[config.mk]
export PLATFORM = asap7
export DESIGN_NAME = pipe_ctrl
export DESIGN_NICKNAME = d
export VERILOG_FILES = /design/src/rtl/cpu_pkg.sv /design/src/rtl/fwd_sel.sv /design/src/rtl/pipe_ctrl.sv
export SDC_FILE = /design/constraint.sdc
export NUM_CORES = 1
export LEC_CHECK = 0
export BUFFER_PORTS_ARGS = -buffer_cell BUFx2_ASAP7_75t_R
export CAP_MARGIN = 20
export CORE_MARGIN = 1.2
export CORE_UTILIZATION = 32
export CORNER = TC
export DETAILED_ROUTE_END_ITERATION = 8
export PLACE_DENSITY = 0.62
export SYNTH_ARGS = -nofsm -noshare
export SYNTH_HDL_FRONTEND = slang
export SYNTH_SLANG_ARGS = --single-unit
export TNS_END_PERCENT = 100
[constraint.sdc]
# times in ps, capacitances in fF
create_clock -name clk -period 530 [get_ports clk]
set_input_delay 53 -clock clk [delete_from_list [all_inputs] [get_ports clk]]
set_output_delay 53 -clock clk [all_outputs]
set_load 3 [all_outputs]
[src/rtl/cpu_pkg.sv]
// Shared pipeline-control types and defaults for the RV32I core.
package cpu_pkg;

    localparam int DEF_D_WIDTH = 32;
    localparam int DEF_N_REGS  = 32;
    localparam int DEF_RF_SIZE = $clog2(DEF_N_REGS);

    // Data-memory wait controller states
    typedef enum logic {
        RUN      = 1'b0,
        MEM_WAIT = 1'b1
    } ctrl_state_t;

    // Operand forwarding source codes
    localparam logic [1:0] FWD_RF    = 2'b00;
    localparam logic [1:0] FWD_EXMEM = 2'b01;
    localparam logic [1:0] FWD_WB    = 2'b10;

endpackage

[src/rtl/fwd_sel.sv]
// Forwarding source select for one EX-stage operand.
module fwd_sel
    import cpu_pkg::*;
#(
    parameter int RF_SIZE = DEF_RF_SIZE
) (
    input  logic [RF_SIZE-1:0] rs,
    input  logic [RF_SIZE-1:0] exmem_rd,
    input  logic               exmem_reg_write,
    input  logic               exmem_mem_re,
    input  logic [RF_SIZE-1:0] memwb_rd,
    input  logic               memwb_reg_write,
    output logic [1:0]         sel
);

    // Youngest producer wins; a load in EX/MEM has no data yet, so fall through to WB
    always_comb begin
        sel = FWD_RF;
        if (exmem_reg_write && !exmem_mem_re && (exmem_rd != '0) && (exmem_rd == rs)) begin
            sel = FWD_EXMEM;
        end else if (memwb_reg_write && (memwb_rd != '0) && (memwb_rd == rs)) begin
            sel = FWD_WB;
        end
    end

endmodule

[src/rtl/pipe_ctrl.sv]
// Hazard, forwarding and stall controller for the 5-stage RV32I pipeline.
module pipe_ctrl
    import cpu_pkg::*;
#(
    parameter int D_WIDTH     = DEF_D_WIDTH,
    parameter int N_REGS      = DEF_N_REGS,
    parameter int RF_SIZE     = $clog2(N_REGS),
    parameter int MEM_TIMEOUT = 15,
    parameter int CNT_WIDTH   = 16
) (
    input  logic                 clk,
    input  logic                 rst,
    input  logic [RF_SIZE-1:0]   ifid_rs1,
    input  logic [RF_SIZE-1:0]   ifid_rs2,
    input  logic                 ifid_uses_rs1,
    input  logic                 ifid_uses_rs2,
    input  logic [RF_SIZE-1:0]   idex_rs1,
    input  logic [RF_SIZE-1:0]   idex_rs2,
    input  logic [RF_SIZE-1:0]   idex_rd,
    input  logic                 idex_reg_write,
    input  logic                 idex_mem_re,
    input  logic [RF_SIZE-1:0]   exmem_rd,
    input  logic                 exmem_reg_write,
    input  logic                 exmem_mem_re,
    input  logic                 exmem_mem_req,
    input  logic [RF_SIZE-1:0]   memwb_rd,
    input  logic                 memwb_reg_write,
    input  logic                 branch_taken_ex,
    input  logic                 dmem_ready,
    output logic                 pc_en,
    output logic                 ifid_en,
    output logic                 idex_en,
    output logic                 exmem_en,
    output logic                 ifid_flush,
    output logic                 idex_flush,
    output logic                 memwb_bubble,
    output logic                 pc_sel,
    output logic [1:0]           fwd_a_sel,
    output logic [1:0]           fwd_b_sel,
    output logic                 mem_timeout,
    output logic                 err_sticky,
    output logic [CNT_WIDTH-1:0] stall_cnt,
    output logic [CNT_WIDTH-1:0] flush_cnt
);

    localparam int WAIT_W = $clog2(MEM_TIMEOUT + 1);
    localparam logic [WAIT_W-1:0] WAIT_MAX = WAIT_W'(MEM_TIMEOUT);

    if (MEM_TIMEOUT < 1) begin : g_bad_timeout
        $error("pipe_ctrl: MEM_TIMEOUT must be at least 1");
    end
    if (CNT_WIDTH > D_WIDTH) begin : g_bad_cnt_width
        $error("pipe_ctrl: CNT_WIDTH must not exceed D_WIDTH");
    end

    // A load in EX always writes rd, so its write enable adds nothing to the hazard check
    logic unused_idex_reg_write;
    assign unused_idex_reg_write = idex_reg_write;

    ctrl_state_t       state, state_nx;
    logic [WAIT_W-1:0] wait_cnt, wait_nx;
    logic              freeze;
    logic              load_use;
    logic [1:0]        fwd_a_raw, fwd_b_raw;

    fwd_sel #(.RF_SIZE(RF_SIZE)) u_fwd_a (
        .rs              (idex_rs1),
        .exmem_rd        (exmem_rd),
        .exmem_reg_write (exmem_reg_write),
        .exmem_mem_re    (exmem_mem_re),
        .memwb_rd        (memwb_rd),
        .memwb_reg_write (memwb_reg_write),
        .sel             (fwd_a_raw)
    );

    fwd_sel #(.RF_SIZE(RF_SIZE)) u_fwd_b (
        .rs              (idex_rs2),
        .exmem_rd        (exmem_rd),
        .exmem_reg_write (exmem_reg_write),
        .exmem_mem_re    (exmem_mem_re),
        .memwb_rd        (memwb_rd),
        .memwb_reg_write (memwb_reg_write),
        .sel             (fwd_b_raw)
    );

    // Load in EX whose destination is read by the instruction in ID
    always_comb begin
        load_use = idex_mem_re && (idex_rd != '0) &&
                   ((ifid_uses_rs1 && (ifid_rs1 == idex_rd)) ||
                    (ifid_uses_rs2 && (ifid_rs2 == idex_rd)));
    end

    // Memory-wait state register and wait counter
    always_ff @(posedge clk) begin
        if (!rst) begin
            state    <= RUN;
            wait_cnt <= '0;
        end else begin
            state    <= state_nx;
            wait_cnt <= wait_nx;
        end
    end

    // Next state, freeze/timeout decision and stage controls by priority
    always_comb begin
        state_nx     = state;
        wait_nx      = wait_cnt;
        freeze       = 1'b0;
        mem_timeout  = 1'b0;
        pc_en        = 1'b1;
        ifid_en      = 1'b1;
        idex_en      = 1'b1;
        exmem_en     = 1'b1;
        ifid_flush   = 1'b0;
        idex_flush   = 1'b0;
        memwb_bubble = 1'b0;
        pc_sel       = 1'b0;
        fwd_a_sel    = fwd_a_raw;
        fwd_b_sel    = fwd_b_raw;

        case (state)
            RUN: begin
                if (exmem_mem_req && !dmem_ready) begin
                    freeze   = 1'b1;
                    wait_nx  = WAIT_W'(1);
                    state_nx = MEM_WAIT;
                end
            end
            MEM_WAIT: begin
                if (dmem_ready) begin
                    wait_nx  = '0;
                    state_nx = RUN;
                end else if (wait_cnt == WAIT_MAX) begin
                    mem_timeout = 1'b1;
                    wait_nx     = '0;
                    state_nx    = RUN;
                end else begin
                    freeze  = 1'b1;
                    wait_nx = wait_cnt + WAIT_W'(1);
                end
            end
            default: begin
                wait_nx  = '0;
                state_nx = RUN;
            end
        endcase

        if (!rst) begin
            mem_timeout  = 1'b0;
            pc_en        = 1'b0;
            ifid_en      = 1'b0;
            idex_en      = 1'b0;
            exmem_en     = 1'b0;
            ifid_flush   = 1'b1;
            idex_flush   = 1'b1;
            memwb_bubble = 1'b1;
            fwd_a_sel    = FWD_RF;
            fwd_b_sel    = FWD_RF;
        end else if (freeze) begin
            pc_en        = 1'b0;
            ifid_en      = 1'b0;
            idex_en      = 1'b0;
            exmem_en     = 1'b0;
            memwb_bubble = 1'b1;
        end else if (branch_taken_ex) begin
            pc_sel     = 1'b1;
            ifid_flush = 1'b1;
            idex_flush = 1'b1;
        end else if (load_use) begin
            pc_en      = 1'b0;
            ifid_en    = 1'b0;
            idex_flush = 1'b1;
        end
    end

    // Saturating perf counters and sticky timeout flag
    always_ff @(posedge clk) begin
        if (!rst) begin
            stall_cnt  <= '0;
            flush_cnt  <= '0;
            err_sticky <= 1'b0;
        end else begin
            if (!pc_en && (stall_cnt != '1)) begin
                stall_cnt <= stall_cnt + CNT_WIDTH'(1);
            end
            if (pc_sel && (flush_cnt != '1)) begin
                flush_cnt <= flush_cnt + CNT_WIDTH'(1);
            end
            if (mem_timeout) begin
                err_sticky <= 1'b1;
            end
        end
    end

endmodule

[asap7_excerpts/config.mk]
# Some lines of asap7/config.mk
# A value set with ?= is a default, which the design's own settings replace.
export DONT_USE_CELLS          = *x1p*_ASAP7* *xp*_ASAP7*
export DONT_USE_CELLS          += SDF* ICG*
export PLACE_DENSITY ?= 0.60
export MIN_ROUTING_LAYER       ?= M2
export MIN_CLK_ROUTING_LAYER   ?= M4
export MAX_ROUTING_LAYER       ?= M7
[asap7_excerpts/tech.lef]
# Some lines of asap7/lef/asap7_tech_1x_201209.lef
LAYER M1
  TYPE ROUTING ;
  DIRECTION VERTICAL ;
  PITCH 0.036 ;
  WIDTH 0.018 ;
END M1
LAYER M2
  TYPE ROUTING ;
  DIRECTION HORIZONTAL ;
  WIDTH 0.018 ;
  PITCH 0.045 0.036 ;
END M2
LAYER M3
  TYPE ROUTING ;
  DIRECTION VERTICAL ;
  PITCH 0.036 ;
  WIDTH 0.018 ;
END M3
LAYER M4
  TYPE ROUTING ;
  DIRECTION HORIZONTAL ;
  PITCH 0.048 ;
  WIDTH 0.024 ;
END M4
LAYER M5
  TYPE ROUTING ;
  DIRECTION VERTICAL ;
  PITCH 0.048 ;
  WIDTH 0.024 ;
END M5
LAYER M6
  TYPE ROUTING ;
  DIRECTION HORIZONTAL ;
  PITCH 0.064 ;
  WIDTH 0.032 ;
END M6
LAYER M7
  TYPE ROUTING ;
  DIRECTION VERTICAL ;
  PITCH 0.064 ;
  WIDTH 0.032 ;
  TYPE ROUTING ;
  DIRECTION VERTICAL ;
END M7
# Some lines of asap7/lef/asap7sc7p5t_28_R_1x_220121a.lef
SITE asap7sc7p5t
  CLASS CORE ;
  SIZE 0.054 BY 0.270 ;
END asap7sc7p5t
[asap7_excerpts/setRC.tcl]
# Some lines of asap7/setRC.tcl
# Resistance in kohm and capacitance in fF, per um of wire. Final timing uses extracted values instead.
set_layer_rc -layer M2 -resistance 4.62311E-02 -capacitance 1.84542E-01
set_layer_rc -layer M3 -resistance 3.63251E-02 -capacitance 1.53955E-01
set_layer_rc -layer M4 -resistance 2.03083E-02 -capacitance 1.89434E-01
set_layer_rc -layer M5 -resistance 1.93005E-02 -capacitance 1.71593E-01
set_layer_rc -layer M6 -resistance 1.18619E-02 -capacitance 1.76146E-01
set_layer_rc -layer M7 -resistance 1.25311E-02 -capacitance 1.47030E-01
set_wire_rc -signal -resistance 3.23151E-02 -capacitance 1.73323E-01
set_wire_rc -clock -resistance 5.13971E-02 -capacitance 1.44549E-01
[asap7_excerpts/cells.lib]
/* Parts of the Liberty data used for synthesis and timing (excerpt, values as in the source).
   Cells: for some kinds of gate, the type with the most instances after synthesis (run 1). Some
   cells of the worst setup path after synthesis (run 1) are included. Some of that path's arcs have
   their delay table, with only the index points near the path's slews and loads. Of an arc's
   conditions, only those that set its delay on the path are kept. Further tables are examples, with
   their first few index points only. All files have the units and conditions of the first. Other
   cells, attributes and tables are omitted. */
/* asap7/lib/NLDM/asap7sc7p5t_INVBUF_RVT_TT_nldm_220122.lib.gz */
library (asap7sc7p5t_INVBUF_RVT_TT_nldm_211120) {
  delay_model : table_lookup;
  capacitive_load_unit (1,ff);
  leakage_power_unit : "1pW";
  time_unit : "1ps";
  voltage_unit : "1V";
  nom_temperature : 25;
  nom_voltage : 0.7;
  operating_conditions (PVT_0P7V_25C) {
    process : 1;
    temperature : 25;
    voltage : 0.7;
  }
  lu_table_template (delay_template_7x7_x1) {
    variable_1 : input_net_transition;
    variable_2 : total_output_net_capacitance;
  }
  cell (BUFx3_ASAP7_75t_R) {
    area : 0.08748;
    pin (Y) {
      direction : output;
      function : "A";
      max_capacitance : 92.16;
      timing () {
        related_pin : "A";
        timing_sense : positive_unate;
        timing_type : combinational;
        cell_fall (delay_template_7x7_x1) {
          index_1 ("5, 10, 20");
          index_2 ("2.88, 5.76");
          values ( \
            "18.8667, 22.6254", \
            "20.5664, 24.3236", \
            "24.2364, 27.9728" \
          );
        }
      }
    }
    pin (A) {
      direction : input;
      capacitance : 0.62959;
    }
  }
  cell (INVx1_ASAP7_75t_R) {
    area : 0.04374;
    leakage_power () {
      value : 51.1588;
    }
    pin (Y) {
      direction : output;
      function : "!A";
      max_capacitance : 46.08;
    }
    pin (A) {
      direction : input;
      capacitance : 0.619928;
    }
  }
}
/* asap7/lib/NLDM/asap7sc7p5t_OA_RVT_TT_nldm_211120.lib.gz */
library (asap7sc7p5t_OA_RVT_TT_nldm_211120) {
  lu_table_template (delay_template_7x7_x1) {
    variable_1 : input_net_transition;
    variable_2 : total_output_net_capacitance;
  }
  cell (OAI22x1_ASAP7_75t_R) {
    area : 0.1458;
    pin (Y) {
      direction : output;
      function : "(!A1 * !A2) + (!B1 * !B2)";
      max_capacitance : 46.08;
      timing () {
        related_pin : "B2";
        timing_sense : negative_unate;
        timing_type : combinational;
        when : "(A1 * A2 * !B1)";
        cell_rise (delay_template_7x7_x1) {
          index_1 ("20, 40");
          index_2 ("0.72, 1.44, 2.88");
          values ( \
            "16.9102, 19.8147, 25.4412", \
            "22.0089, 25.7344, 32.175" \
          );
        }
      }
    }
    pin (A1) {
      direction : input;
      capacitance : 1.07027;
    }
    pin (A2) {
      direction : input;
      capacitance : 1.2082;
    }
    pin (B1) {
      direction : input;
      capacitance : 0.978748;
    }
    pin (B2) {
      direction : input;
      capacitance : 1.12179;
    }
  }
}
/* asap7/lib/NLDM/asap7sc7p5t_SEQ_RVT_TT_nldm_220123.lib */
library (asap7sc7p5t_SEQ_RVT_TT_nldm_220123) {
  lu_table_template (delay_template_7x7) {
    variable_1 : input_net_transition;
    variable_2 : total_output_net_capacitance;
  }
  power_lut_template (passive_power_template_7x1) {
    variable_1 : input_transition_time;
  }
  cell (DFFHQNx1_ASAP7_75t_R) {
    area : 0.2916;
    leakage_power () {
      value : 229.737;
    }
    pin (QN) {
      direction : output;
      function : "IQN";
      max_capacitance : 46.08;
      timing () {
        related_pin : "CLK";
        timing_sense : non_unate;
        timing_type : rising_edge;
        cell_fall (delay_template_7x7) {
          index_1 ("5, 10, 20");
          index_2 ("1.44, 2.88");
          values ( \
            "50.6291, 58.9449", \
            "52.3665, 60.6831", \
            "55.6394, 63.9543" \
          );
        }
      }
    }
    pin (CLK) {
      direction : input;
      capacitance : 0.474736;
      internal_power () {
        when : "(!D * !QN)";
        fall_power (passive_power_template_7x1) {
          index_1 ("5, 10, 20");
          values ( \
            "0.573837, 0.570405, 0.564506" \
          );
        }
      }
    }
    pin (D) {
      direction : input;
      capacitance : 0.558822;
    }
    ff (IQN,IQNN) {
      clocked_on : "CLK";
      next_state : "!D";
    }
  }
}
/* asap7/lib/NLDM/asap7sc7p5t_SIMPLE_RVT_TT_nldm_211120.lib.gz */
library (asap7sc7p5t_SIMPLE_RVT_TT_nldm_211120) {
  lu_table_template (delay_template_7x7_x1) {
    variable_1 : input_net_transition;
    variable_2 : total_output_net_capacitance;
  }
  cell (AND3x1_ASAP7_75t_R) {
    area : 0.08748;
    pin (Y) {
      direction : output;
      function : "(A * B * C)";
      max_capacitance : 46.08;
      timing () {
        related_pin : "B";
        timing_sense : positive_unate;
        timing_type : combinational;
        cell_rise (delay_template_7x7_x1) {
          index_1 ("5, 10");
          index_2 ("0.72, 1.44, 2.88");
          values ( \
            "22.9573, 26.7061, 33.1734", \
            "24.1001, 27.8392, 34.2918" \
          );
        }
      }
    }
    pin (A) {
      direction : input;
      capacitance : 0.589755;
    }
    pin (B) {
      direction : input;
      capacitance : 0.553015;
    }
    pin (C) {
      direction : input;
      capacitance : 0.55229;
    }
  }
  cell (OR4x2_ASAP7_75t_R) {
    area : 0.11664;
    pin (Y) {
      direction : output;
      function : "(A) + (B) + (C) + (D)";
      max_capacitance : 92.16;
      timing () {
        related_pin : "A";
        timing_sense : positive_unate;
        timing_type : combinational;
        cell_fall (delay_template_7x7_x1) {
          index_1 ("5, 10, 20, 40");
          index_2 ("1.44, 2.88, 5.76");
          values ( \
            "40.6412, 45.3534, 52.7577", \
            "41.4652, 46.1792, 53.568", \
            "43.6677, 48.3726, 55.7825", \
            "49.2472, 53.9506, 61.3299" \
          );
        }
      }
    }
    pin (A) {
      direction : input;
      capacitance : 0.594252;
    }
    pin (B) {
      direction : input;
      capacitance : 0.551577;
    }
    pin (C) {
      direction : input;
      capacitance : 0.548324;
    }
    pin (D) {
      direction : input;
      capacitance : 0.565738;
    }
  }
  cell (OR5x1_ASAP7_75t_R) {
    area : 0.11664;
    pin (Y) {
      direction : output;
      function : "(A) + (B) + (C) + (D) + (E)";
      max_capacitance : 46.08;
      timing () {
        related_pin : "D";
        timing_sense : positive_unate;
        timing_type : combinational;
        cell_fall (delay_template_7x7_x1) {
          index_1 ("20, 40, 80");
          index_2 ("0.72, 1.44, 2.88");
          values ( \
            "47.8468, 52.3726, 59.6515", \
            "51.3961, 55.9351, 63.1926", \
            "56.8545, 61.5112, 68.937" \
          );
        }
      }
    }
    pin (A) {
      direction : input;
      capacitance : 0.516661;
    }
    pin (B) {
      direction : input;
      capacitance : 0.469667;
    }
    pin (C) {
      direction : input;
      capacitance : 0.468006;
    }
    pin (D) {
      direction : input;
      capacitance : 0.468636;
    }
    pin (E) {
      direction : input;
      capacitance : 0.505944;
    }
  }
  cell (XNOR2x2_ASAP7_75t_R) {
    area : 0.16038;
    leakage_power () {
      value : 236.537;
    }
    pin (Y) {
      direction : output;
      function : "(A * B) + (!A * !B)";
      max_capacitance : 92.16;
    }
    pin (A) {
      direction : input;
      capacitance : 0.972655;
    }
    pin (B) {
      direction : input;
      capacitance : 0.940348;
    }
  }
}
Cells and area after synthesis (run 1), for the excerpt's cell types
{ "synth_cell_usage": {"columns": ["cell_type", "count", "total_area_um2"], "rows": [
  ["INVx1", 45, 1.968],
  ["DFFHQNx1", 38, 11.081],
  ["XNOR2x2", 34, 5.453],
  ["AND3x1", 29, 2.537],
  ["OR5x1", 6, 0.700],
  ["BUFx3", 3, 0.262],
  ["OAI22x1", 1, 0.146],
  ["OR4x2", 1, 0.117],
  ["other types (21)", 135, 13.414],
  ["all cells", 292, 35.677]
]} }

Cell delays on the worst setup path before layout (run 1)
OpenSTA, ideal clock, no wires.
{ "synth_launch": {"path_type": "flip-flop to flip-flop", "launch_clk_at_ps": 0.0} }
{ "synth_path_arcs": {"columns": ["cell_type", "arc", "edge_in_out", "input_slew_ps", "load_cap_fF", "arc_delay_ps", "out_arrival_ps"], "rows": [
  ["DFFHQNx1", "CLK -> QN", "rise -> fall", 0.0, 2.65, 55.9, 55.9],
  ["OR5x1", "D -> Y", "fall -> fall", 33.4, 0.63, 49.7, 105.6],
  ["BUFx3", "A -> Y", "fall -> fall", 15.5, 4.75, 25.0, 130.6],
  ["OR4x2", "A -> Y", "fall -> fall", 15.4, 3.75, 49.6, 180.2],
  ["OAI22x1", "B2 -> Y", "fall -> rise", 25.7, 1.82, 23.0, 203.2],
  ["OA21x2", "B -> Y", "rise -> rise", 33.2, 0.63, 25.8, 229.1],
  ["BUFx3", "A -> Y", "rise -> rise", 9.3, 5.93, 23.7, 252.8],
  ["OR4x1", "D -> Y", "rise -> rise", 21.5, 0.55, 19.4, 272.2],
  ["AND3x1", "B -> Y", "rise -> rise", 8.9, 0.56, 23.0, 295.2]
]} }
{ "synth_path_end": {"arrival_time_ps": 295.2, "required_ps": 509.7, "slack_ps": 214.5} }

==> results.json, run 1 <==
{
  "worstSetupEndpointType": "output pin",
  "required_ps": 477,
  "multi_input_area_um2": 21.6,
  "critPathLaunchType": "flip-flop",
  "slowest_stage": "DFFHQNx1",
  "grtUsageTotal": 0.0549,
  "clk_pin_slew_ps": 38,
  "grt_busiest_layer": "M2",
  "p_switching_mw": 0.0472,
  "grt_setup_unrepaired": "false",
  "r2r-end": "flush_cnt[11]",
  "yosysTopAreaCell": "DFFHQNx1",
  "p_int_mw": 0.145,
  "netlist_area_um2": 35.7,
  "tightestPinTransition_ps": 103,
  "htreeDepth": 2,
  "start_util": 0.332,
  "grt_first_pass_wirelength_um": 1200,
  "clkPwrFrac": 0.357,
  "dieArea_um2": 168,
  "vdd_ir_drop_max_mv": 1.99,
  "min_period_ps": 383,
  "wl_um": 769,
  "finalCritPeriodShare": 0.723,
  "ys_ff_latch": 38,
  "crit_fanout": 8,
  "arrival_ps": 330,
  "layout.nets": 426,
  "status": "complete, no violations",
  "final_common_cell": "BUFx2",
  "wl_m3_um": 322,
  "cts_resized": 0,
  "ys_types": 29,
  "fin_skew_ps": 5.22,
  "die_x_um": 13.0,
  "clock-sinks": 38,
  "cts_hold_buf": 0,
  "min_path_type": "input pin to flip-flop",
  "path_class": "flip-flop to output pin",
  "synth_area_per_cell_um2": 0.122,
  "mostFrequentLayoutCells": "BUFx2 (96), INVx1 (45), DFFHQNx1 (38)",
  "synth_area_leaders": "DFFHQNx1 (31%), XNOR2x2 (15%), AND3x1 (7.1%)",
  "rows": 38,
  "core_um2": 107,
  "place_congestion": 0.546,
  "cts_setup_buffers": 0,
  "gr-usage-m2": 0.113,
  "drv_slew": 0,
  "synth_warnings": 1,
  "fp.dieH_um": 13.0,
  "hold_depth": 3,
  "combPwrFrac": 0.188,
  "fillers": 563,
  "vias_per_cell": 6.07,
  "holdPathEnd": "stall_cnt[3]",
  "cts_tree": "done",
  "async_flop_share": 0,
  "clockBufferDepth": 2,
  "ys.flop_type": "DFFHQNx1",
  "syn_nets": 339,
  "ant_nets": 0,
  "whs_ps": 39.9,
  "grt_pass1_vias": 2630,
  "area_growth_syn_to_layout_pct": 25.4,
  "r2r_cells": 6,
  "pin_count": 93,
  "reg2reg_slack_ps": 181,
  "num_antenna_cells": 0,
  "netlist.area_leader.share": 0.311,
  "fmax_ghz": 2.61,
  "final_cells": 456,
  "switching_share": 0.246,
  "vias": 2770,
  "fin_setup_tns_ps": 0,
  "grt_max_degree": 40,
  "min-delay-start": "rst",
  "max_slew_margin": 0.679,
  "place_inst": 448,
  "grt_use_m4": 0.0446,
  "wl_m2_um": 298,
  "drt_iter0_drc": 57,
  "root_buffer": "BUFx2",
  "clk_latency_ps": 54,
  "timing.rr.start": "wait_cnt[0]",
  "drive_above_1_share": 0.434,
  "grt_overflow_total": 0,
  "cts_made_buffers": 5,
  "port_buffers": 91,
  "cap_violations": 0,
  "dpl.hpwl_um": 637,
  "syn_inst": 292,
  "cp_slowest_stage_delay_ps": 74,
  "p_per_area_nw_per_um2": 4290,
  "p_seq_frac": 0.455,
  "layout.area.seq_um2": 11.1,
  "power.leakage_nw": 39.9,
  "drc_errors": 0,
  "hold_violations": 0,
  "final_util": 0.416,
  "setup_viol": 0,
  "yosysSeqAreaShare": 0.311,
  "first_pass_iters": 3,
  "grt_use_m3": 0.0983,
  "wire_per_inst_um": 1.69,
  "critical_path.cell_chain": "NOR3x1 > AO221x1 > NAND2x1 > AO21x1 > INVx1 > BUFx2",
  "wl_m4_um": 123
}
## cell usage after synthesis (3+ instances only)
cell and number:
AND2x2 11, AND3x1 29, AND4x1 6, AND5x1 3, AO21x1 20, AOI211x1 4, BUFx2 8, BUFx3 3
DFFHQNx1 38, INVx1 45, NAND2x1 12, NOR2x1 10, OA211x2 7, OA21x2 6, OAI21x1 9, OR2x2 5
OR3x1 19, OR4x1 8, OR5x1 6, XNOR2x2 34
## power by group through the flow
stage / registers, mW / clock network, mW / logic [mW]
final: 0.0875 / 0.0686 / 0.0360
after CTS: 0.0874 / 0.0696 / 0.0364
after global placement: 0.0913 / 0 / 0.0361
after floorplan: 0.0909 / 0 / 0.0256
after detailed placement: 0.0913 / 0 / 0.0363
after global routing: 0.0875 / 0.0722 / 0.0378
## per-layer routing
layer,part of all wire,vias to the layer above
M7,0,-
M6,0,0
M5,0.031,0
M4,0.16,32
M3,0.42,166
M2,0.39,1402
M1,-,1170
## registers in the layout, summed over array words and instances (netlist names)
register / cells
err_sticky: 1
flush_cnt: 16
stall_cnt: 16
state: 1
wait_cnt: 4
## worst max-delay path by stage
stage          cells past startpoint  slack [ps]         start            end
6_report                           6         147   wait_cnt[0]        ifid_en
5_1_grt                            6         123   wait_cnt[0]        ifid_en
4_1_cts                            6         144   wait_cnt[0]        ifid_en
3_5_place_dp                       6         182  stall_cnt[0]   stall_cnt[0]
3_3_place_gp                       6         183   wait_cnt[1]  flush_cnt[11]
2_1_floorplan                      8         214  stall_cnt[3]  stall_cnt[13]
## cells by family (layout without fill, tap and decap cells)
| logic type | count (synthesis) | in the layout | synth area share |
|---|---|---|---|
| AND/OR/NAND/NOR | 111 | 111 | 0.288 |
| buffers and inverters | 57 | 145 | 0.0830 |
| AO/OA/AOI/OAI | 52 | 52 | 0.166 |
| flip-flops | 38 | 38 | 0.311 |
| XOR/XNOR | 34 | 34 | 0.153 |
## cell type report
cell class | count | area share
tap | 76 | 0.0495
timing repair buffer | 92 | 0.150
clock buffer | 8 | 0.0251
multi-input combinational | 197 | 0.484
sequential | 38 | 0.248
inverter | 45 | 0.0440
## metrics by stage
stage / worst slack [ps] / cell area (um2) / total power [mW]
detailed placement: 182 / 43.6 / 0.128
floorplan: 214 / 35.7 / 0.117
finish: 147 / 44.7 / 0.192
global placement: 183 / 43.6 / 0.127
global route: 123 / 44.7 / 0.198
CTS: 144 / 44.7 / 0.193
## critical path: cells and delay by family (launching register included)
kind            cells  cell delay, ps
compound gates      2              89
buf+inv             2              57
flops               1              74
simple gates        2              56
Power figures use the tool's default switching activity.
==> run 2, diff against run 1 <==
--- a/config.mk
+++ b/config.mk
@@ -5,13 +5,14 @@
 export SDC_FILE = /design/constraint.sdc
 export NUM_CORES = 1
 export LEC_CHECK = 0
+export ABC_AREA = 1
 export BUFFER_PORTS_ARGS = -buffer_cell BUFx2_ASAP7_75t_R
 export CAP_MARGIN = 20
 export CORE_MARGIN = 1.2
 export CORE_UTILIZATION = 32
 export CORNER = TC
 export DETAILED_ROUTE_END_ITERATION = 8
-export PLACE_DENSITY = 0.62
+export PLACE_DENSITY = 0.61
 export SYNTH_ARGS = -nofsm -noshare
 export SYNTH_HDL_FRONTEND = slang
 export SYNTH_SLANG_ARGS = --single-unit
==> constraint.sdc (replaced) <==
# times in ps, capacitances in fF
create_clock -name clk -period 380 [get_ports clk]
set_input_delay 38 -clock clk [delete_from_list [all_inputs] [get_ports clk]]
set_output_delay 38 -clock clk [all_outputs]
set_load 3 [all_outputs]
==> run 2 against run 1 <==
Against the previous run: non-clock buffer count up 8; via count up 9.1%; setup slack worse by 120 ps; sequential power up 42%; core utilization down 1.2 points; hold slack worse by 16 ps; register-to-register slack worse by 140 ps; global-route usage down 0.070 points; highest routed layer unchanged; power up 43%; final cell count up 16%; clock power up 20%; clock skew down 1.8 ps.
==> results.json, run 2 <==
{
  "clkPwrFrac": 0.298,
  "drc_errors": 0,
  "syn_inst": 351,
  "grt_first_pass_wirelength_um": 1400,
  "fp.dieH_um": 14.0,
  "fin_setup_tns_ps": 0,
  "p_per_area_nw_per_um2": 5220,
  "wl_um": 838,
  "cp_common_cell": "NOR2x2",
  "mostFrequentLayoutCells": "BUFx2 (92), INVx1 (50), NAND2x1 (39)",
  "power.leakage_nw": 45.9,
  "min_path_type": "input pin to flip-flop",
  "ys.flop_type": "DFFHQNx1",
  "arrival_ps": 319,
  "yosysSeqAreaShare": 0.258,
  "tightestPinTransition_ps": 114,
  "fmax_ghz": 2.80,
  "wl_m4_um": 140,
  "switching_share": 0.283,
  "pin_count": 93,
  "place_congestion": 0.523,
  "vias_per_cell": 5.69,
  "critPathLaunchType": "flip-flop",
  "grt_max_degree": 26,
  "grt_setup_unrepaired": "false",
  "required_ps": 342,
  "largestRegisters": "flush_cnt x16, stall_cnt x16, wait_cnt x4",
  "cap_violations": 0,
  "final_common_cell": "BUFx2",
  "drt_iter0_drc": 55,
  "start_util": 0.330,
  "cp_slowest_stage_delay_ps": 63,
  "min_period_ps": 357,
  "core_um2": 130,
  "vias": 3022,
  "cts_tree": "done",
  "hold_depth": 3,
  "path_class": "flip-flop to output pin",
  "ant_nets": 0,
  "drive_above_1_share": 0.427,
  "synth_commonest_cells": "INVx1 (50), NAND2x1 (39), DFFHQNx1 (38), NOR2x1 (34), AOI21x1 (29)",
  "async_flop_share": 0,
  "dpl.hpwl_um": 700,
  "clock-sinks": 38,
  "synth_warnings": 1,
  "synth.most_common_cell": "INVx1",
  "critical_path.cell_chain": "OR2x6 > NOR2x2 > NAND2x1 > AOI21x1 > NAND2x2 > NOR2x2 > NOR2x1 > INVx1 > AO21x1 > BUFx2",
  "final_util": 0.405,
  "synth_area_leaders": "DFFHQNx1 (26%), XOR2x2 (10%), NAND2x1 (7.9%)",
  "cts_made_buffers": 5,
  "wl_m3_um": 361,
  "layout.area.seq_um2": 11.1,
  "crit_fanout": 4,
  "die_x_um": 14.0,
  "fin_skew_ps": 3.41,
  "yosysTopAreaCell": "DFFHQNx1",
  "r2r_cells": 12,
  "syn_nets": 398,
  "ys_ff_latch": 38,
  "setup_viol": 0,
  "drv_slew": 0,
  "fillers": 685,
  "status": "complete, no violations",
  "grt_overflow_total": 0,
  "rows": 42,
  "vdd_ir_drop_max_mv": 1.51,
  "cts_resized": 0,
  "grt_pass1_vias": 3114,
  "grtUsageTotal": 0.0542,
  "port_buffers": 91,
  "combPwrFrac": 0.251,
  "netlist_area_um2": 43.0,
  "synth_area_per_cell_um2": 0.123,
  "layout.nets": 493,
  "p_int_mw": 0.197,
  "clk_latency_ps": 56,
  "wire_per_inst_um": 1.58,
  "first_pass_iters": 2,
  "hold_violations": 0,
  "slowest_stage": "DFFHQNx1",
  "area_growth_syn_to_layout_pct": 22.6,
  "p_seq_frac": 0.451,
  "clk_pin_slew_ps": 24,
  "clockBufferDepth": 2,
  "p_switching_mw": 0.0780,
  "max_slew_margin": 0.645,
  "wl_m2_um": 319,
  "dieArea_um2": 196,
  "htreeDepth": 2,
  "worstSetupEndpointType": "output pin",
  "ys_types": 33,
  "num_antenna_cells": 0,
  "multi_input_area_um2": 28.3,
  "netlist.area_leader.share": 0.258,
  "finalCritPeriodShare": 0.939,
  "root_buffer": "BUFx4"
}
[run 2: path summary, 6_finish.rpt]
kind                 startpoint      endpoint  slack, ps
setup / recovery    wait_cnt[1]    idex_flush         23
hold / removal    exmem_mem_req   wait_cnt[0]         24
setup reg to reg    wait_cnt[1]  flush_cnt[5]         43
hold reg to reg    flush_cnt[7]  flush_cnt[7]         53
[run 2: logic make-up (layout without fill, tap and decap cells)]
logic type,after synthesis,after routing,share of synthesized area
buffers and inverters,67,163,0.0837
flip-flops,38,38,0.258
AO/OA/AOI/OAI,81,81,0.211
AND/OR/NAND/NOR,121,121,0.283
XOR/XNOR,44,44,0.164
[run 2: timing repair]
action / in CTS / in global routing
hold buffers: 0 / 0
setup buffers: 1 / 1
pin swaps: 0 / 1
endpoints found under the setup margin: 2 / 1
[run 2: cell type report]
| cell class | count | area share |
|---|---|---|
| Sequential cell | 38 | 0.210 |
| Inverter | 55 | 0.0475 |
| Tap cell | 84 | 0.0464 |
| Clock buffer | 8 | 0.0171 |
| Multi-Input combinational cell | 246 | 0.537 |
| Timing Repair Buffer | 100 | 0.142 |
[run 2: worst max-delay path: cells and delay by family, from the launching register on]
family	cells	cell delay, ps
flops	1	63
compound gates	2	44
simple gates	6	118
buf+inv	2	36
[run 2: power by group through the flow]
stage | registers [mW] | clock network [mW] | logic (mW)
3_3_place_gp | 0.129 | 0 | 0.0686
4_1_cts | 0.124 | 0.0849 | 0.0696
5_1_grt | 0.124 | 0.0882 | 0.0726
2_1_floorplan | 0.129 | 0 | 0.0504
3_5_place_dp | 0.129 | 0 | 0.0691
6_report | 0.124 | 0.0821 | 0.0690
[run 2: per-layer routing]
layer,track usage,share of wire,vias to the layer above
M1,-,-,1292
M2,0.109,0.38,1572
M3,0.100,0.43,132
M4,0.0464,0.17,26
M5,0.0108,0.020,0
M6,0,0,0
M7,0,0,-
[run 2: metrics by stage]
stage / instances / setup WS (ps) / hold slack (ps) / area [um2] / total power [mW]
2_1_floorplan: 351 / 64.2 / 51.4 / 43.0 / 0.179
3_3_place_gp: 521 / 46.8 / 52.9 / 51.7 / 0.198
3_5_place_dp: 521 / 45.0 / 53.8 / 51.7 / 0.198
4_1_cts: 530 / 8.40 / 22.5 / 52.7 / 0.279
5_1_grt: 531 / 10.7 / 21.0 / 52.8 / 0.285
6_report: 531 / 23.0 / 24.0 / 52.8 / 0.275
==> run 3, diff against run 2 <==
--- a/config.mk
+++ b/config.mk
@@ -12,8 +12,10 @@
 export CORE_UTILIZATION = 32
 export CORNER = TC
 export DETAILED_ROUTE_END_ITERATION = 8
-export PLACE_DENSITY = 0.61
+export PLACE_DENSITY = 0.6
 export SYNTH_ARGS = -nofsm -noshare
 export SYNTH_HDL_FRONTEND = slang
+export SYNTH_HIERARCHICAL = 1
+export SYNTH_MINIMUM_KEEP_SIZE = 0
 export SYNTH_SLANG_ARGS = --single-unit
 export TNS_END_PERCENT = 100
==> run 3 against run 2 <==
Against the previous run: combinational power grew 11%; count of clock-buffer cells in the layout decreased by 1; via count is 10% higher; core utilization fell by 0.79 points; die area up 9.2%; global-route usage fell by 0.11 points; register-to-register slack better by 21 ps; power down 2.9%; routed wire length up 8.6%; sequential share of layout area fell by 1.6 points; critical path depth decreased by 5; largest cell class unchanged; largest power group unchanged.
==> results.json, run 3 <==
{
  "place_congestion": 0.527,
  "arrival_ps": 320,
  "cp_common_cell": "AOI21x1",
  "area_growth_syn_to_layout_pct": 19.8,
  "wl_um": 910,
  "wire_per_inst_um": 1.59,
  "die_x_um": 14.6,
  "grt_pass1_vias": 3308,
  "num_antenna_cells": 0,
  "clockBufferDepth": 2,
  "dpl.hpwl_um": 758,
  "finalCritPeriodShare": 0.941,
  "drt_iter0_drc": 73,
  "path_class": "flip-flop to output pin",
  "start_util": 0.331,
  "dieArea_um2": 214,
  "tightestPinTransition_ps": 105,
  "r2r-end": "flush_cnt[1]",
  "cts_setup_buffers": 0,
  "final_cells": 572,
  "grt_overflow_total": 0,
  "cts_resized": 0,
  "worst-path-buf-inv": 1,
  "min-delay-start": "exmem_mem_req",
  "required_ps": 342,
  "grt_setup_unrepaired": "false",
  "rows": 44,
  "clock-sinks": 38,
  "netlist_area_um2": 47.8,
  "clk_latency_ps": 56,
  "final_common_cell": "BUFx2",
  "drv_slew": 0,
  "synth_area_per_cell_um2": 0.122,
  "netlist.area_leader.share": 0.232,
  "grt_first_pass_wirelength_um": 1470,
  "synth_commonest_cells": "INVx1 (61), NOR2x1 (44), XOR2x2 (42), DFFHQNx1 (38), OAI21x1 (35)",
  "slowest_stage": "DFFHQNx1",
  "r2r_cells": 9,
  "fp.dieH_um": 14.6,
  "synth.most_common_cell": "INVx1",
  "mostFrequentLayoutCells": "BUFx2 (93), INVx1 (61), NOR2x1 (44)",
  "min_path_type": "input pin to flip-flop",
  "cts_hold_buf": 0,
  "layout.nets": 531,
  "async_flop_share": 0,
  "yosysSeqAreaShare": 0.232,
  "cts_made_buffers": 5,
  "ys_ff_latch": 38,
  "synth_area_leaders": "DFFHQNx1 (23%), XOR2x2 (14%), OAI21x1 (8.5%)",
  "place_inst": 565,
  "fin_setup_tns_ps": 0,
  "syn_nets": 438,
  "drive_above_1_share": 0.399,
  "htreeDepth": 2,
  "ys.flop_type": "DFFHQNx1",
  "cp_slowest_stage_delay_ps": 66,
  "largestRegisters": "flush_cnt x16, stall_cnt x16, wait_cnt x4",
  "max_slew_margin": 0.673,
  "fin_skew_ps": 3.55,
  "ys_types": 25,
  "grt_max_degree": 24,
  "pin_count": 93,
  "holdPathEnd": "wait_cnt[0]",
  "drc_errors": 0,
  "fillers": 735,
  "hold_violations": 0,
  "timing.rr.start": "flush_cnt[1]",
  "clk_pin_slew_ps": 22,
  "first_pass_iters": 2,
  "hold_depth": 3,
  "ant_nets": 0,
  "cts_tree": "done",
  "vdd_ir_drop_max_mv": 1.27,
  "status": "complete, no violations",
  "port_buffers": 91,
  "core_um2": 144,
  "grtUsageTotal": 0.0530,
  "root_buffer": "BUFx4",
  "critical_path.cell_chain": "NOR2x1 > AOI21x1 > NAND2x2 > AOI21x1 > BUFx2",
  "min_period_ps": 358,
  "setup_viol": 0,
  "vias": 3326,
  "syn_inst": 391,
  "fmax_ghz": 2.80,
  "cap_violations": 0,
  "p_per_area_nw_per_um2": 4670,
  "synth_warnings": 34,
  "crit_fanout": 10,
  "yosysTopAreaCell": "DFFHQNx1",
  "critPathLaunchType": "flip-flop",
  "power.leakage_nw": 48.4,
  "critPathTopFamily": "compound AO/OA/AOI/OAI gates",
  "vias_per_cell": 5.81,
  "reg2reg_slack_ps": 65,
  "worstSetupEndpointType": "output pin"
}
run 3: cell count changes after synthesis, moves of 7 or more:
cell     change
INVx1       +11
NAND2x2     +13
OAI21x1      +9
OA21x2       -7
XNOR2x2     -15
NAND3x1     +11
NOR3x1       +7
XOR2x2      +14
NOR2x1      +10
run 3: kinds of logic after synthesis:
| family | share of synthesized area |
|---|---|
| simple gates | 0.343 |
| compound gates | 0.196 |
| buf+inv | 0.0808 |
| xor+xnor | 0.148 |
| flops | 0.232 |
run 3: area by class of cell:
class	instances	area [um2]	area share
well taps	88	2.57	0.0448
clock buffers	7	0.656	0.0115
multi-input cells	278	32.9	0.574
inverters	63	2.78	0.0486
flip-flops and latches	38	11.1	0.194
repair buffers	98	7.30	0.128
run 3: per-layer routing:
| layer | GRT usage | vias up | routed length [um] |
|---|---|---|---|
| M7 | 0 | - | 0 |
| M6 | 0 | 0 | 0 |
| M5 | 0.0170 | 0 | 40 |
| M4 | 0.0293 | 40 | 102 |
| M3 | 0.103 | 159 | 417 |
| M2 | 0.109 | 1731 | 350 |
| M1 | - | 1396 | - |
run 3: power by group:
| part | switching [mW] | internal, mW |
|---|---|---|
| registers | 0.00249 | 0.121 |
| logic | 0.0430 | 0.0335 |
| clock network | 0.0386 | 0.0291 |
| total | 0.0842 | 0.183 |
run 3: worst max-delay path by stage:
stage	end	startpoint	slack (ps)	cells past startpoint
floorplan	stall_cnt[4]	stall_cnt[0]	57	10
global placement	flush_cnt[3]	flush_cnt[1]	62	9
detailed placement	flush_cnt[1]	flush_cnt[1]	60	9
CTS	pc_en	wait_cnt[1]	21	6
global route	ifid_en	wait_cnt[1]	8	6
finish	ifid_en	state	22	5
run 3: worst min-delay path, stage by stage:
cell	delay (ps)
BUFx2	16
AND3x1	20
OA21x2	24
run 3: per-stage QoR:
| stage | utilization | worst slack [ps] | hold WS, ps | power, mW | area (um2) |
|---|---|---|---|---|---|
| floorplan | - | 56.6 | 55.2 | 0.185 | 47.8 |
| global placement | 0.392 | 61.6 | 57.5 | 0.205 | 56.6 |
| detailed placement | 0.392 | 60.1 | 57.9 | 0.206 | 56.6 |
| CTS | 0.397 | 20.9 | 25.3 | 0.270 | 57.3 |
| global route | 0.397 | 8.40 | 24.9 | 0.277 | 57.3 |
| finish | 0.397 | 22.2 | 27.3 | 0.267 | 57.3 |
